<file path="src/rtl/uart_pkg.sv">
// Shared UART definitions used by the receiver and its transmit counterpart.
// Holds the default line parameters, the bit-period divider computation,
// 8N1 frame constants and the state encoding common to both FSMs.
package uart_pkg;

    localparam int unsigned DEF_CLK_FREQ = 50_000_000;
    localparam int unsigned DEF_BAUD     = 115_200;

    // 8N1 framing
    localparam int unsigned DATA_BITS = 8;
    localparam int unsigned STOP_BITS = 1;

    // Legal clocks-per-bit range; the debug counter is 9 bits wide
    localparam int unsigned BAUD_DIV_MIN = 8;
    localparam int unsigned BAUD_DIV_MAX = 511;

    localparam logic [1:0] ST_IDLE  = 2'd0;
    localparam logic [1:0] ST_START = 2'd1;
    localparam logic [1:0] ST_DATA  = 2'd2;
    localparam logic [1:0] ST_STOP  = 2'd3;

    typedef enum logic [1:0] {
        StIdle  = ST_IDLE,
        StStart = ST_START,
        StData  = ST_DATA,
        StStop  = ST_STOP
    } uart_state_e;

    function automatic int unsigned calc_baud_div(input int unsigned clk_freq,
                                                  input int unsigned baud);
        return clk_freq / baud;
    endfunction

endpackage

</file>
<file path="src/rtl/uart_rx_sync.sv">
// Brings the asynchronous serial line into the clk domain.
// Ports:
//   clk     - system clock
//   rst_n   - asynchronous active-low reset (flops reset to idle-high)
//   rx_in   - raw serial line
//   rx_s    - line after two synchronizer flops
//   rx_fall - one-cycle high when rx_s has just gone 1 -> 0
module uart_rx_sync (
    input  logic clk,
    input  logic rst_n,
    input  logic rx_in,
    output logic rx_s,
    output logic rx_fall
);

    logic meta_q;
    logic sync_q;
    logic dly_q;

    always_ff @(posedge clk or negedge rst_n) begin
        if (!rst_n) begin
            meta_q <= 1'b1;
            sync_q <= 1'b1;
            dly_q  <= 1'b1;
        end else begin
            meta_q <= rx_in;
            sync_q <= meta_q;
            dly_q  <= sync_q;
        end
    end

    assign rx_s    = sync_q;
    assign rx_fall = dly_q & ~sync_q;

endmodule

</file>
<file path="src/rtl/one_byte_uart_rx.sv">
// 8N1 UART receiver for single bytes.
// Ports:
//   clk, rst_n    - system clock, asynchronous active-low reset
//   rx_in         - asynchronous serial line, idle high
//   rx_data       - last correctly framed byte (held until the next good frame)
//   rx_done       - one-cycle pulse when rx_data updates
//   rx_frame_err  - one-cycle pulse when the stop bit samples 0
//   rx_busy       - high whenever a frame is being received
//   baud_cnt      - bit-period counter (debug)
//   baud_tick     - bit-period boundary in DATA/STOP (debug)
module one_byte_uart_rx
    import uart_pkg::*;
#(
    parameter int unsigned CLK_FREQ = DEF_CLK_FREQ,
    parameter int unsigned BAUD     = DEF_BAUD,
    parameter int unsigned BAUD_DIV = calc_baud_div(CLK_FREQ, BAUD)
) (
    input  logic       clk,
    input  logic       rst_n,
    input  logic       rx_in,
    output logic [7:0] rx_data,
    output logic       rx_done,
    output logic       rx_frame_err,
    output logic       rx_busy,
    output logic [8:0] baud_cnt,
    output logic       baud_tick
);

    if (BAUD == 0 || CLK_FREQ < BAUD || STOP_BITS != 1 ||
        BAUD_DIV < BAUD_DIV_MIN || BAUD_DIV > BAUD_DIV_MAX) begin : g_bad_div
        $error("one_byte_uart_rx: BAUD_DIV %0d outside %0d..%0d",
               BAUD_DIV, BAUD_DIV_MIN, BAUD_DIV_MAX);
    end

    localparam logic [8:0] HalfM1  = 9'(BAUD_DIV / 2 - 1);
    localparam logic [8:0] DivM1   = 9'(BAUD_DIV - 1);
    localparam logic [2:0] LastBit = 3'(DATA_BITS - 1);

    logic        rx_s;
    logic        rx_fall;
    logic        tick;

    uart_state_e state_q;
    logic [8:0]  baud_cnt_q;
    logic [2:0]  bit_idx_q;
    logic [7:0]  shift_q;
    logic [7:0]  rx_data_q;
    logic        rx_done_q;
    logic        rx_frame_err_q;

    uart_rx_sync u_sync (
        .clk     (clk),
        .rst_n   (rst_n),
        .rx_in   (rx_in),
        .rx_s    (rx_s),
        .rx_fall (rx_fall)
    );

    assign tick = ((state_q == StData) || (state_q == StStop)) && (baud_cnt_q == DivM1);

    always_ff @(posedge clk or negedge rst_n) begin
        if (!rst_n) begin
            state_q        <= StIdle;
            baud_cnt_q     <= '0;
            bit_idx_q      <= '0;
            shift_q        <= '0;
            rx_data_q      <= '0;
            rx_done_q      <= 1'b0;
            rx_frame_err_q <= 1'b0;
        end else begin
            rx_done_q      <= 1'b0;
            rx_frame_err_q <= 1'b0;
            case (state_q)
                StIdle: begin
                    baud_cnt_q <= '0;
                    if (rx_fall) begin
                        state_q <= StStart;
                    end
                end
                StStart: begin
                    // Re-check the line at mid start bit to reject glitches
                    if (baud_cnt_q == HalfM1) begin
                        baud_cnt_q <= '0;
                        if (!rx_s) begin
                            state_q   <= StData;
                            bit_idx_q <= '0;
                        end else begin
                            state_q <= StIdle;
                        end
                    end else begin
                        baud_cnt_q <= baud_cnt_q + 9'd1;
                    end
                end
                StData: begin
                    if (tick) begin
                        baud_cnt_q <= '0;
                        shift_q    <= {rx_s, shift_q[7:1]};
                        bit_idx_q  <= bit_idx_q + 3'd1;
                        if (bit_idx_q == LastBit) begin
                            state_q <= StStop;
                        end
                    end else begin
                        baud_cnt_q <= baud_cnt_q + 9'd1;
                    end
                end
                StStop: begin
                    // Leave at mid stop bit so an immediately following start edge is seen
                    if (tick) begin
                        baud_cnt_q <= '0;
                        state_q    <= StIdle;
                        if (rx_s) begin
                            rx_data_q <= shift_q;
                            rx_done_q <= 1'b1;
                        end else begin
                            rx_frame_err_q <= 1'b1;
                        end
                    end else begin
                        baud_cnt_q <= baud_cnt_q + 9'd1;
                    end
                end
                default: begin
                    state_q    <= StIdle;
                    baud_cnt_q <= '0;
                end
            endcase
        end
    end

    assign rx_data      = rx_data_q;
    assign rx_done      = rx_done_q;
    assign rx_frame_err = rx_frame_err_q;
    assign rx_busy      = (state_q != StIdle);
    assign baud_cnt     = baud_cnt_q;
    assign baud_tick    = tick;

endmodule

</file>
<file path="config.mk">
export PLATFORM = ihp-sg13g2
export DESIGN_NAME = one_byte_uart_rx
export DESIGN_NICKNAME = d
export VERILOG_FILES = /design/src/rtl/uart_pkg.sv /design/src/rtl/uart_rx_sync.sv /design/src/rtl/one_byte_uart_rx.sv
export SDC_FILE = /design/constraint.sdc
export NUM_CORES = 1
export LEC_CHECK = 0
export ABC_AREA = 1
export BUFFER_PORTS_ARGS = -buffer_cell sg13g2_buf_2
export CORE_ASPECT_RATIO = 1.5
export CORE_MARGIN = 25
export CORE_UTILIZATION = 50
export DETAILED_ROUTE_END_ITERATION = 12
export PLACE_DENSITY = 0.78
export SLEW_MARGIN = 20
export SYNTH_ARGS = -nofsm -noshare
export SYNTH_HDL_FRONTEND = slang
export SYNTH_SLANG_ARGS = --single-unit
</file>
<file path="constraint.sdc">
create_clock -name clk -period 1.35 [get_ports clk]
set_input_delay 0.0675 -clock clk [delete_from_list [all_inputs] [get_ports clk]]
set_output_delay 0.0675 -clock clk [all_outputs]
set_load 0.01 [all_outputs]
</file>
==> out/results.md, run 1 <==
• 35 — number of register bits inferred by synthesis
• sg13g2_dfrbpq_1 — count leader, synth
• sg13g2_dfrbpq_1 — largest area contributor in the netlist
• 35 x sg13g2_dfrbpq_1, 33 x sg13g2_nand2_1, 21 x sg13g2_inv_1 — top cells by instance count after synthesis
• state_q[1] — critical register-to-register path startpoint
• state_q[1] — critical path startpoint
• 868.6 MHz — peak clock frequency supported by timing
• 59.11% — fraction of the core area covered by cells at the end of the flow
• 22.83% — share of layout cells above drive strength 1
• 85.28% — share of the clock period used by the worst path
• 40 ps — clock-pin slew on the worst setup and hold paths
• 9 — number of buffers inserted during clock tree synthesis
• 0 — Max Cap Violations
• 8 — Crit Path Max Fanout
• 63.8% — Seq pwr share
• flop — crit end category
• 173 — Gate Count Post-Synth
• flop — Worst Setup Start Kind
• 0 — residual overflow from global routing
• 9 — pin count of the biggest net entering global routing
• 0.1549 uW — static leakage
• 1,228 — Via Count
• 978.0 um2 — multi-input gate area in the final layout
• 0 — diode count
• 0 ps — setup total negative slack
• 2894 um2 — post-synthesis instance area
• 7502 um — wire length of the first global-routing pass
• 0 — endpoints failing setup
• 1 — number of hold-repair buffers added at the cts stage
• 51.92% — initial core utilization
• 2 — CTS max path bufs
• in2async — Worst Hold Class
• 0 — setup fix buffers added after clock tree synthesis
• 0 — max-fanout violation count
• 59.25% — proportion of synthesized chip area in sequential cells
• 13.86% — synth-to-layout area growth
• 1 — synthesis warning total
• 5.607 — average vias per placed instance
• 226.0 ps — Least-Margin Pin Slew
• 9 — length in cells of the worst reg-to-reg path
• sg13g2_dfrbpq_1 — most used flip-flop cell after synthesis
• state_q[1] — reg-to-reg endpoint
• 16.73 um2 — Post-Synthesis Mean Instance Area
• 112.1 um — Horiz. Die Dim
• 221.0 ps — pre-CTS WS
• 1885 uW — cell-internal power
• 0 — antenna violations before repair
• 35 — CTS sink count
• 90.99% — worst relative slew slack
• 3 — H-tree Lvls
• no — unrepaired setup endpoints after global routing
• 21 — Yosys cell types
• 538.7 uW — Net Switching
• reg2reg — Worst Setup Path Type
• 176 — Synth Net Count
• 1715 um2 — area occupied by registers
• complete, no violations — result of the run
• 0 — Resized cells post-CTS
• 5574 um2 — Std-Cell Core Area
• 24 — Placement Rows
• 4.550% — total routing usage reported by global routing
• 3734 um — HPWL after detailed placement
• 4 — iteration count of the initial detailed-routing pass
• 219 — net count of the finished layout
• 220 ps — clock insertion delay at the later pin of the skew report
• 21.33 um — average detailed-routed wire length per instance
• 1,207 — via count of the first global-routing pass
• 59 — 1st-iter DRT viols
• 0.5057 — final weighted congestion in routability-driven placement
• 0 — tap cell count
• sg13g2_buf_4 — clock root cell
• 143.2 um — vertical extent of the die
• 16,050 um2 — total die area
• 22.23% — switching part of the total power
• built — TritonCTS clock tree
• 16.1% — Gate power share
• sg13g2_dfrbpq_1 59%, sg13g2_nand2_1 8.3%, sg13g2_o21ai_1 5.6%, sg13g2_nor2_1 4.0%, sg13g2_inv_1 3.9% — ranking of synthesized cells by area
• 24 — total I/O pin count
• 4.159 ps — Final Skew
• 23 — number of port buffers
• 4671 um — final wirelength
• 200 ps — worst-case register-to-register setup slack
• 59.25% — area share of the largest cell type after synthesis
• 735.6 nW/um2 — PwrDens
• 0 — number of pins with negative max-slew slack in the final report
• 198.8 ps — post-layout worst setup margin
• 0 — final hold vios
• 313 — fill count
• 0 — DRC viols
• 1450 ps — required time at the endpoint of the critical path
• 0 — number of nets with antenna violations after routing
• 8947 uV — maximum VDD drop
• 20.1% — share of power burned in the clock network
• 1151 ps — final critical delay including setup and external delays
• 1250 ps — Crit path arrival time
==> worst max path at each step <==
stage | slack (ps) | endpoint
floorplan | 380 | rx_data[1]
global placement | 230 | state_q[1]
detailed placement | 220 | state_q[1]
CTS | 210 | state_q[1]
global route | 70 | state_q[1]
finish | 200 | state_q[1]
==> worst max-delay path, stage by stage (launching register included) <==
cell	delay [ps]
sg13g2_dfrbpq_1	260
sg13g2_nand2_2	80
sg13g2_nor2_2	70
sg13g2_nand3_1	140
sg13g2_buf_1	140
sg13g2_nand2_1	40
sg13g2_nand2_1	70
sg13g2_nor2b_1	90
sg13g2_nand3_1	80
sg13g2_nand2_1	50
==> layer usage <==
metal	wire, um	vias up	GRT usage (%)
Metal1	-	668	-
Metal2	2492	528	12.33
Metal3	1964	32	6.606
Metal4	214	0	0
Metal5	0	-	0
==> cells by family after synthesis <==
logic type             synth area share [%]
AND/OR/NAND/NOR                       23.64
XOR/XNOR                              1.003
flip-flops                            59.25
multiplexers                         0.6897
AO/OA/AOI/OAI                         8.464
buffers and inverters                 6.959
==> state kept, by name (all words and copies together), names as in the netlist <==
| register | cells |
|---|---|
| baud_cnt | 9 |
| rx_data | 8 |
| shift_q | 8 |
| bit_idx_q | 3 |
| state_q | 2 |
| rx_done | 1 |
| rx_frame_err | 1 |
| u_sync.dly_q | 1 |
| u_sync.meta_q | 1 |
| u_sync.rx_s | 1 |
==> cell usage in the layout (no fill, tap or decap) <==
cell	netlist	layout
sg13g2_a21oi_1	9	9
sg13g2_buf_1	0	11
sg13g2_buf_2	0	23
sg13g2_buf_4	1	9
sg13g2_dfrbpq_1	35	35
sg13g2_dlygate4sd3_1	0	1
sg13g2_inv_1	21	26
sg13g2_inv_2	2	2
sg13g2_inv_4	1	1
sg13g2_mux2_2	1	1
sg13g2_nand2_1	33	33
sg13g2_nand2_2	6	6
sg13g2_nand2b_1	2	2
sg13g2_nand3_1	5	5
sg13g2_nor2_1	16	16
sg13g2_nor2_2	5	5
sg13g2_nor2b_1	2	2
sg13g2_nor2b_2	1	1
sg13g2_nor3_1	9	9
sg13g2_nor3_2	2	2
sg13g2_o21ai_1	18	18
sg13g2_xnor2_1	1	1
sg13g2_xor2_1	1	1
==> area by class of cell <==
cell class              count  area share, %
clock buffers               9          3.965
clock inverters             5         0.8260
inverters                  24          4.240
multi-input cells         111          29.68
flip-flops and latches     35          52.04
repair buffers             35          9.251
==> stage by stage <==
step / std cells / total power, uW / instance area, um2 / hold WS, ps
after floorplan: 173 / 1817 / 2894 / 118.3
after global placement: 204 / 1951 / 3121 / 177.7
after detailed placement: 204 / 1953 / 3121 / 178.1
after CTS: 219 / 2448 / 3295 / 36.74
after global routing: 219 / 2570 / 3295 / 16.60
final: 219 / 2424 / 3295 / 45.67
==> power groups by stage <==
stage / Combinational, uW / Clock [uW] / Sequential, uW
2_1_floorplan: 258 / 0 / 1560
3_3_place_gp: 391 / 0 / 1560
3_5_place_dp: 392 / 0 / 1560
4_1_cts: 395 / 507 / 1550
5_1_grt: 447 / 567 / 1560
6_report: 390 / 488 / 1550
Power figures use the tool's default switching activity.
==> run 2: changes to the inputs <==
HOLD_SLACK_MARGIN = 0.03   (was unset)
SYNTH_HIERARCHICAL = 1   (was unset)
==> out/results.md, run 2 <==
• 24 — Placement Rows, unchanged
• 58.92% — area share of the largest cell type after synthesis, -0.33 points
• 4 — iteration count of the initial detailed-routing pass, unchanged
• in2async — Worst Hold Class
• 0 — antenna violations before repair, unchanged
• 40 ps — clock-pin slew on the worst setup and hold paths, about the same
• 0 — number of pins with negative max-slew slack in the final report, unchanged
• 16.26 um2 — Post-Synthesis Mean Instance Area, -2.8%
• 8656 uV — maximum VDD drop, -3.3%
• 220.7 ps — Least-Margin Pin Slew, -5.256 ps
• 23 — number of port buffers, unchanged
• 3755 um — HPWL after detailed placement, +0.57%
• reg2reg — Worst Setup Path Type
• 0 — DRC viols, unchanged
• 22 — Yosys cell types, +4.8%
• flop — Worst Setup Start Kind
• 230 ps — clock insertion delay at the later pin of the skew report, about the same
• 5574 um2 — Std-Cell Core Area, unchanged
• 1,198 — via count of the first global-routing pass, -0.75%
• 0 — residual overflow from global routing, unchanged
• 0.5016 — final weighted congestion in routability-driven placement, -0.81%
• 6.543 ps — Final Skew, +2.384 ps
• 182 — Synth Net Count, +3.4%
• 24 — total I/O pin count, unchanged
• 4830 um — final wirelength, +3.4%
• 15.59% — synth-to-layout area growth
• 2910 um2 — post-synthesis instance area, +0.56%
• 58.92% — proportion of synthesized chip area in sequential cells, -0.33 points
• 4 — synthesis warning total, +3
• flop — crit end category
• 70 — 1st-iter DRT viols, +19%
• sg13g2_dfrbpq_1 — most used flip-flop cell after synthesis
• 0 — diode count, unchanged
• 52.21% — initial core utilization, +0.29 points
• 1310 ps — Crit path arrival time, +60 ps
• 9 — Largest register FFs, unchanged
• 0 — Resized cells post-CTS, unchanged
• 7466 um — wire length of the first global-routing pass, -0.48%
• 16,110 um2 — total die area, +0.34%
• 2 — CTS max path bufs, unchanged
• sg13g2_nand2_1 — count leader, synth
• 0 — Max Cap Violations, unchanged
• 12.57% — Metal2 usage, +0.24 points
• 35 — CTS sink count, unchanged
• 0 — tap cell count, unchanged
• 21.37 um — average detailed-routed wire length per instance, +0.20%
• 0 ps — setup total negative slack, unchanged
• 0 — final hold vios, unchanged
• 0 — endpoints failing setup, unchanged
• 1,246 — Via Count, +1.5%
• 38 x sg13g2_nand2_1, 35 x sg13g2_dfrbpq_1, 30 x sg13g2_inv_1 — top library cells by usage in the layout, fill and taps aside
• simple AND/OR/NAND/NOR gates — combinational family with the most area after synthesis
• sg13g2_dfrbpq_1 — largest area contributor in the netlist
• 35 — number of register bits inferred by synthesis, unchanged
• 1.870% — multiplexer area fraction after synthesis, +1.2 points
• 0 — max-fanout violation count, unchanged
• 718.8 nW/um2 — PwrDens, -2.3%
• 1226 ps — final critical delay including setup and external delays, +75.15 ps
• 9 — pin count of the biggest net entering global routing, unchanged
• 815.4 MHz — peak clock frequency supported by timing, -6.1%
• sg13g2_nand2_1 — commonest non-fill, non-tap cell in the layout
• sg13g2_dfrbpq_1 59%, sg13g2_nand2_1 9.5%, sg13g2_inv_1 4.7%, sg13g2_o21ai_1 4.1%, sg13g2_nor2_1 4.0% — ranking of synthesized cells by area
• 19.47% — share of layout cells above drive strength 1, -3.4 points
• 0.4988% — post-synthesis xor/xnor area fraction, -0.50 points
• built — TritonCTS clock tree
• complete, no violations — result of the run
• 8 — Crit Path Max Fanout, unchanged
• sg13g2_buf_4 — clock root cell
• 226 — count of placed standard cells in the final layout, fillers left out, +3.2%
• 143.4 um — vertical extent of the die, +0.19%
• Metal2 — layer carrying the most global-route usage
• 112.3 um — Horiz. Die Dim, +0.16%
• 309 — fill count, -1.3%
• 211 — placed insts, +3.4%
• 90.84% — share of the clock period used by the worst path, +5.6 points
• 1430 ps — required time at the endpoint of the critical path, -20 ps
• 0 — number of nets with antenna violations after routing, unchanged
• 5.984% — area fraction in compound gates after synthesis, -2.5 points
• 5.513 — average vias per placed instance, -1.7%
• 179 — Gate Count Post-Synth, +3.5%
• 0% — Metal4 Track Usage GR, unchanged
• 26.62% — simple-gate share of the synthesized area, +3.0 points
• 4.529% — total routing usage reported by global routing, -0.021 points
• 3 — H-tree Lvls, unchanged
• 91.20% — worst relative slew slack, +0.21 points
• 226 — net count of the finished layout, +3.2%
• 9 — number of buffers inserted during clock tree synthesis, unchanged
• 120 ps — worst-case register-to-register setup slack, -80 ps
• no — unrepaired setup endpoints after global routing
• 6.359% — Metal3 usage, -0.25 points
• 38 x sg13g2_nand2_1, 35 x sg13g2_dfrbpq_1, 25 x sg13g2_inv_1 — top cells by instance count after synthesis
• 7 — length in cells of the worst reg-to-reg path, -2
• 0.1502 uW — static leakage, -3.0%
[run 2: cell types whose count changed in the layout (fill, tap and decap cells not counted), moves of 3 or more]
cell and delta:
sg13g2_a21oi_1 -4, sg13g2_inv_1 +4, sg13g2_mux2_1 +3, sg13g2_nand2_1 +5, sg13g2_nand2_2 -3, sg13g2_nand4_1 +6
sg13g2_o21ai_1 -5
[run 2: critical path, cell delays in order, from the launching register on]
cell and delay (ps):
sg13g2_dfrbpq_1 250, sg13g2_nand2_2 80, sg13g2_nor2_2 70, sg13g2_nand3_1 180, sg13g2_nor3_2 120, sg13g2_buf_1 200, sg13g2_inv_4 70, sg13g2_o21ai_1 110
[run 2: final timing paths]
check                              start          end
min in group clk           u_sync/meta_q  u_sync/rx_s
setup / recovery             baud_cnt[4]   rx_data[4]
max in group asynchronous          rst_n   rx_data[7]
hold / removal                     rst_n  baud_cnt[3]
hold reg to reg            u_sync/meta_q  u_sync/rx_s
setup reg to reg             baud_cnt[4]   rx_data[4]
[run 2: routing by layer]
| metal | routed length (um) | vias to the layer above |
|---|---|---|
| Metal2 | 2663 | 531 |
| Metal3 | 2064 | 20 |
| Metal5 | 0 | - |
| Metal1 | - | 695 |
| Metal4 | 102 | 0 |
[run 2: stage by stage]
stage / hold slack [ps] / worst slack, ps / util (%) / cell area [um2] / power (uW)
6_report: 53.84 / 123.6 / 60.35 / 3364 / 2418
5_1_grt: 39.96 / 13.49 / 60.35 / 3364 / 2522
4_1_cts: 52.93 / 147.5 / 60.35 / 3364 / 2426
3_5_place_dp: 176.3 / 164.3 / 57.23 / 3190 / 1938
3_3_place_gp: 177.2 / 222.3 / 57.23 / 3190 / 1938
2_1_floorplan: 118.3 / 313.0 / - / 2910 / 1796
[run 2: cells by family (layout without fill, tap and decap cells)]
group,count (synthesis),in the layout
compound gates,19,19
xor+xnor,1,1
buf+inv,29,76
flops,35,35
mux,3,3
simple gates,92,92
[run 2: final cells by class]
class | count | area [um2] | share of cell area, %
Sequential cell | 35 | 1715 | 50.97
Timing Repair Buffer | 34 | 304.8 | 9.061
Clock inverter | 5 | 27.22 | 0.8091
Clock buffer | 9 | 130.6 | 3.883
Multi-Input combinational cell | 115 | 1018 | 30.26
Inverter | 28 | 168.7 | 5.016
[run 2: power breakdown]
group,internal (uW),switching (uW)
sequential,1490,56.1
clock,255,238
combinational,143,232
[run 2: what timing repair did]
item | CTS | global route
endpoints found under the hold margin | 1 | 0
setup buffers | 0 | 0
hold buffers | 1 | 0
==> run 3: changes to the inputs <==
BUFFER_PORTS_ARGS = unset   (was -buffer_cell sg13g2_buf_2)
DONT_BUFFER_PORTS = 1   (was unset)
GPL_TIMING_DRIVEN = 0   (was unset)
PLACE_DENSITY = 0.73   (was 0.78)
clock period = 1.2 ns   (was 1.35 ns; I/O delays follow)
==> out/results.md, run 3 (synthesis gave the netlist of run 2 again) <==
• complete, no violations — result of the run
• 0 — max-fanout violation count, unchanged
• 0 — endpoints failing setup, unchanged
• 40 ps — clock-pin slew on the worst setup and hold paths, about the same
• 0 — Max Cap Violations, unchanged
• 2 — Bufs and invs on worst path, unchanged
• 0 — antenna violations before repair, unchanged
• 7855 um — wire length of the first global-routing pass, +5.2%
• 92.02% — share of the clock period used by the worst path, +1.2 points
• 52.21% — initial core utilization, unchanged
• reg2reg — Worst Setup Path Type
• 2068 um — routed length on Metal3, +0.19%
• 4 — iteration count of the initial detailed-routing pass, unchanged
• 1040 um2 — multi-input gate area in the final layout, +2.1%
• 0.4906 — final weighted congestion in routability-driven placement, -2.2%
• 0 — number of pins with negative max-slew slack in the final report, unchanged
• 0 — number of nets with antenna violations after routing, unchanged
• 316 — fill count, +2.3%
• 35 — CTS sink count, unchanged
• 0 — DRC viols, unchanged
• 3 — H-tree Lvls, unchanged
• 6 — Crit Path Max Fanout, -2
• 2711 um — Metal2 WL, +1.8%
• sg13g2_nand2_1 — commonest non-fill, non-tap cell in the layout
• 905.6 MHz — peak clock frequency supported by timing, +11%
• 18.10% — share of layout cells above drive strength 1, -1.4 points
• 1104 ps — final critical delay including setup and external delays, -122.1 ps
• 71 — 1st-iter DRT viols, +1.4%
• 0 — tap cell count, unchanged
• sg13g2_dfrbpq_2 — CP max-delay cell
• simple AND/OR/NAND/NOR gates — largest delay contributor family on the critical path
• Metal4 — topmost layer with routed signal wires
• 181 — placed insts, -14%
• 4936 uV — maximum VDD drop, -43%
• 24 — Placement Rows, unchanged
• 166 um — routed length on Metal4, +63%
• 1210 ps — Crit path arrival time, -100 ps
• 1,219 — via count of the first global-routing pass, +1.8%
• 7.872 ps — Final Skew, +1.329 ps
• reg2reg — Worst Hold Class
• 0.1567 uW — static leakage, +4.3%
• 143.4 um — vertical extent of the die, unchanged
• 240 ps — longest individual stage delay on the worst path, about the same
• nand2_2, nor2_2, nand3_1, buf_2, buf_1, a21oi_1, nor3_1 — worst-path cell chain
• 1729 um2 — area occupied by registers, +0.85%
• no — unrepaired setup endpoints after global routing
• 0 — number of port buffers, -100%
• 24 — total I/O pin count, unchanged
• 230 ps — clock insertion delay at the later pin of the skew report, about the same
• 2707 uW — total chip power, +12%
• 3470 um — HPWL after detailed placement, -7.6%
• 11.91% — synth-to-layout area growth
• 9 — number of buffers inserted during clock tree synthesis, unchanged
• sg13g2_buf_4 — clock root cell
• 4.594% — total routing usage reported by global routing, +0.065 points
• 0 — residual overflow from global routing, unchanged
• 112.3 um — Horiz. Die Dim, unchanged
• flop — Worst Setup Start Kind
• 23.55 um — average detailed-routed wire length per instance, +10%
• 831.1 nW/um2 — PwrDens, +16%
• 0 — diode count, unchanged
• 16,110 um2 — total die area, unchanged
• 1310 ps — required time at the endpoint of the critical path, -120 ps
• 5.948 — average vias per placed instance, +7.9%
• 1,249 — Via Count, +0.24%
• built — TritonCTS clock tree
• 210 — net count of the finished layout, -7.1%
• 0 — final hold vios, unchanged
• 5574 um2 — Std-Cell Core Area, unchanged
• 2 — CTS max path bufs, unchanged
• 224.3 ps — Least-Margin Pin Slew, +3.575 ps
• flop — crit end category
• 9 — Largest register FFs, unchanged
• 4946 um — final wirelength, +2.4%
• 210 — count of placed standard cells in the final layout, fillers left out, -7.1%
• 36 — pin count of the biggest net entering global routing, +27
• 91.06% — worst relative slew slack, -0.14 points
• 34 x sg13g2_nand2_1, 30 x sg13g2_inv_1, 27 x sg13g2_dfrbpq_1 — top library cells by usage in the layout, fill and taps aside
• 195.1 ps — Worst Hold Margin, +141.3 ps
==> run 3: worst paths after layout <==
path | startpoint | to | slack (ps) | cells past startpoint
min in group asynchronous | rst_n | shift_q[7] | 510 | 2
hold reg to reg | u_sync/meta_q | u_sync/rx_s | 200 | 0
setup / recovery | baud_cnt[0] | baud_cnt[8] | 100 | 7
hold / removal | u_sync/meta_q | u_sync/rx_s | 200 | 0
max in group asynchronous | rst_n | rx_data[0] | 400 | 3
setup reg to reg | baud_cnt[0] | baud_cnt[8] | 100 | 7
==> run 3: metal layers <==
layer | vias up | global-route usage (%)
Metal1 | 661 | -
Metal2 | 562 | 12.06
Metal3 | 26 | 6.902
Metal4 | 0 | 0.09110
Metal5 | - | 0
==> run 3: power breakdown <==
group / internal (uW) / switching [uW] / total (uW)
combinational: 134 / 228 / 362
sequential: 1690 / 94.9 / 1780
clock: 287 / 276 / 563
total: 2110 / 599 / 2710
==> run 3: final cells by class <==
type,instances,area share [%]
repair buffers,17,4.680
clock inverters,5,0.8357
plain buffers,1,0.2786
clock buffers,9,4.011
multi-input cells,115,31.92
flip-flops and latches,35,53.09
inverters,28,5.181
==> run 3: per-stage QoR <==
step           util [%]  area, um2  worst slack (ps)  TNS (ps)
2_1_floorplan         -       2910             163.0         0
3_3_place_gp      52.21       2910            -53.44    -235.2
3_5_place_dp      52.47       2925            -98.70    -755.1
4_1_cts           56.28       3137             3.355         0
5_1_grt           58.43       3257             11.13         0
6_report          58.43       3257             95.74         0
==> run 3: timing repair <==
item | 4_1_cts | 5_1_grt
setup buffers | 1 | 6
pin swaps | 0 | 4
setup endpoints to repair | 14 | 20
hold endpoints to repair | 36 | 0
hold buffers | 2 | 0
gates resized for setup | 6 | 12
==> run 3: worst register-to-register path, stage delays in order (launching register included) <==
cell and delay [ps]:
sg13g2_dfrbpq_2 240, sg13g2_nand2_2 80, sg13g2_nor2_2 70, sg13g2_nand3_1 150
sg13g2_buf_2 140, sg13g2_buf_1 80, sg13g2_a21oi_1 140, sg13g2_nor3_1 80
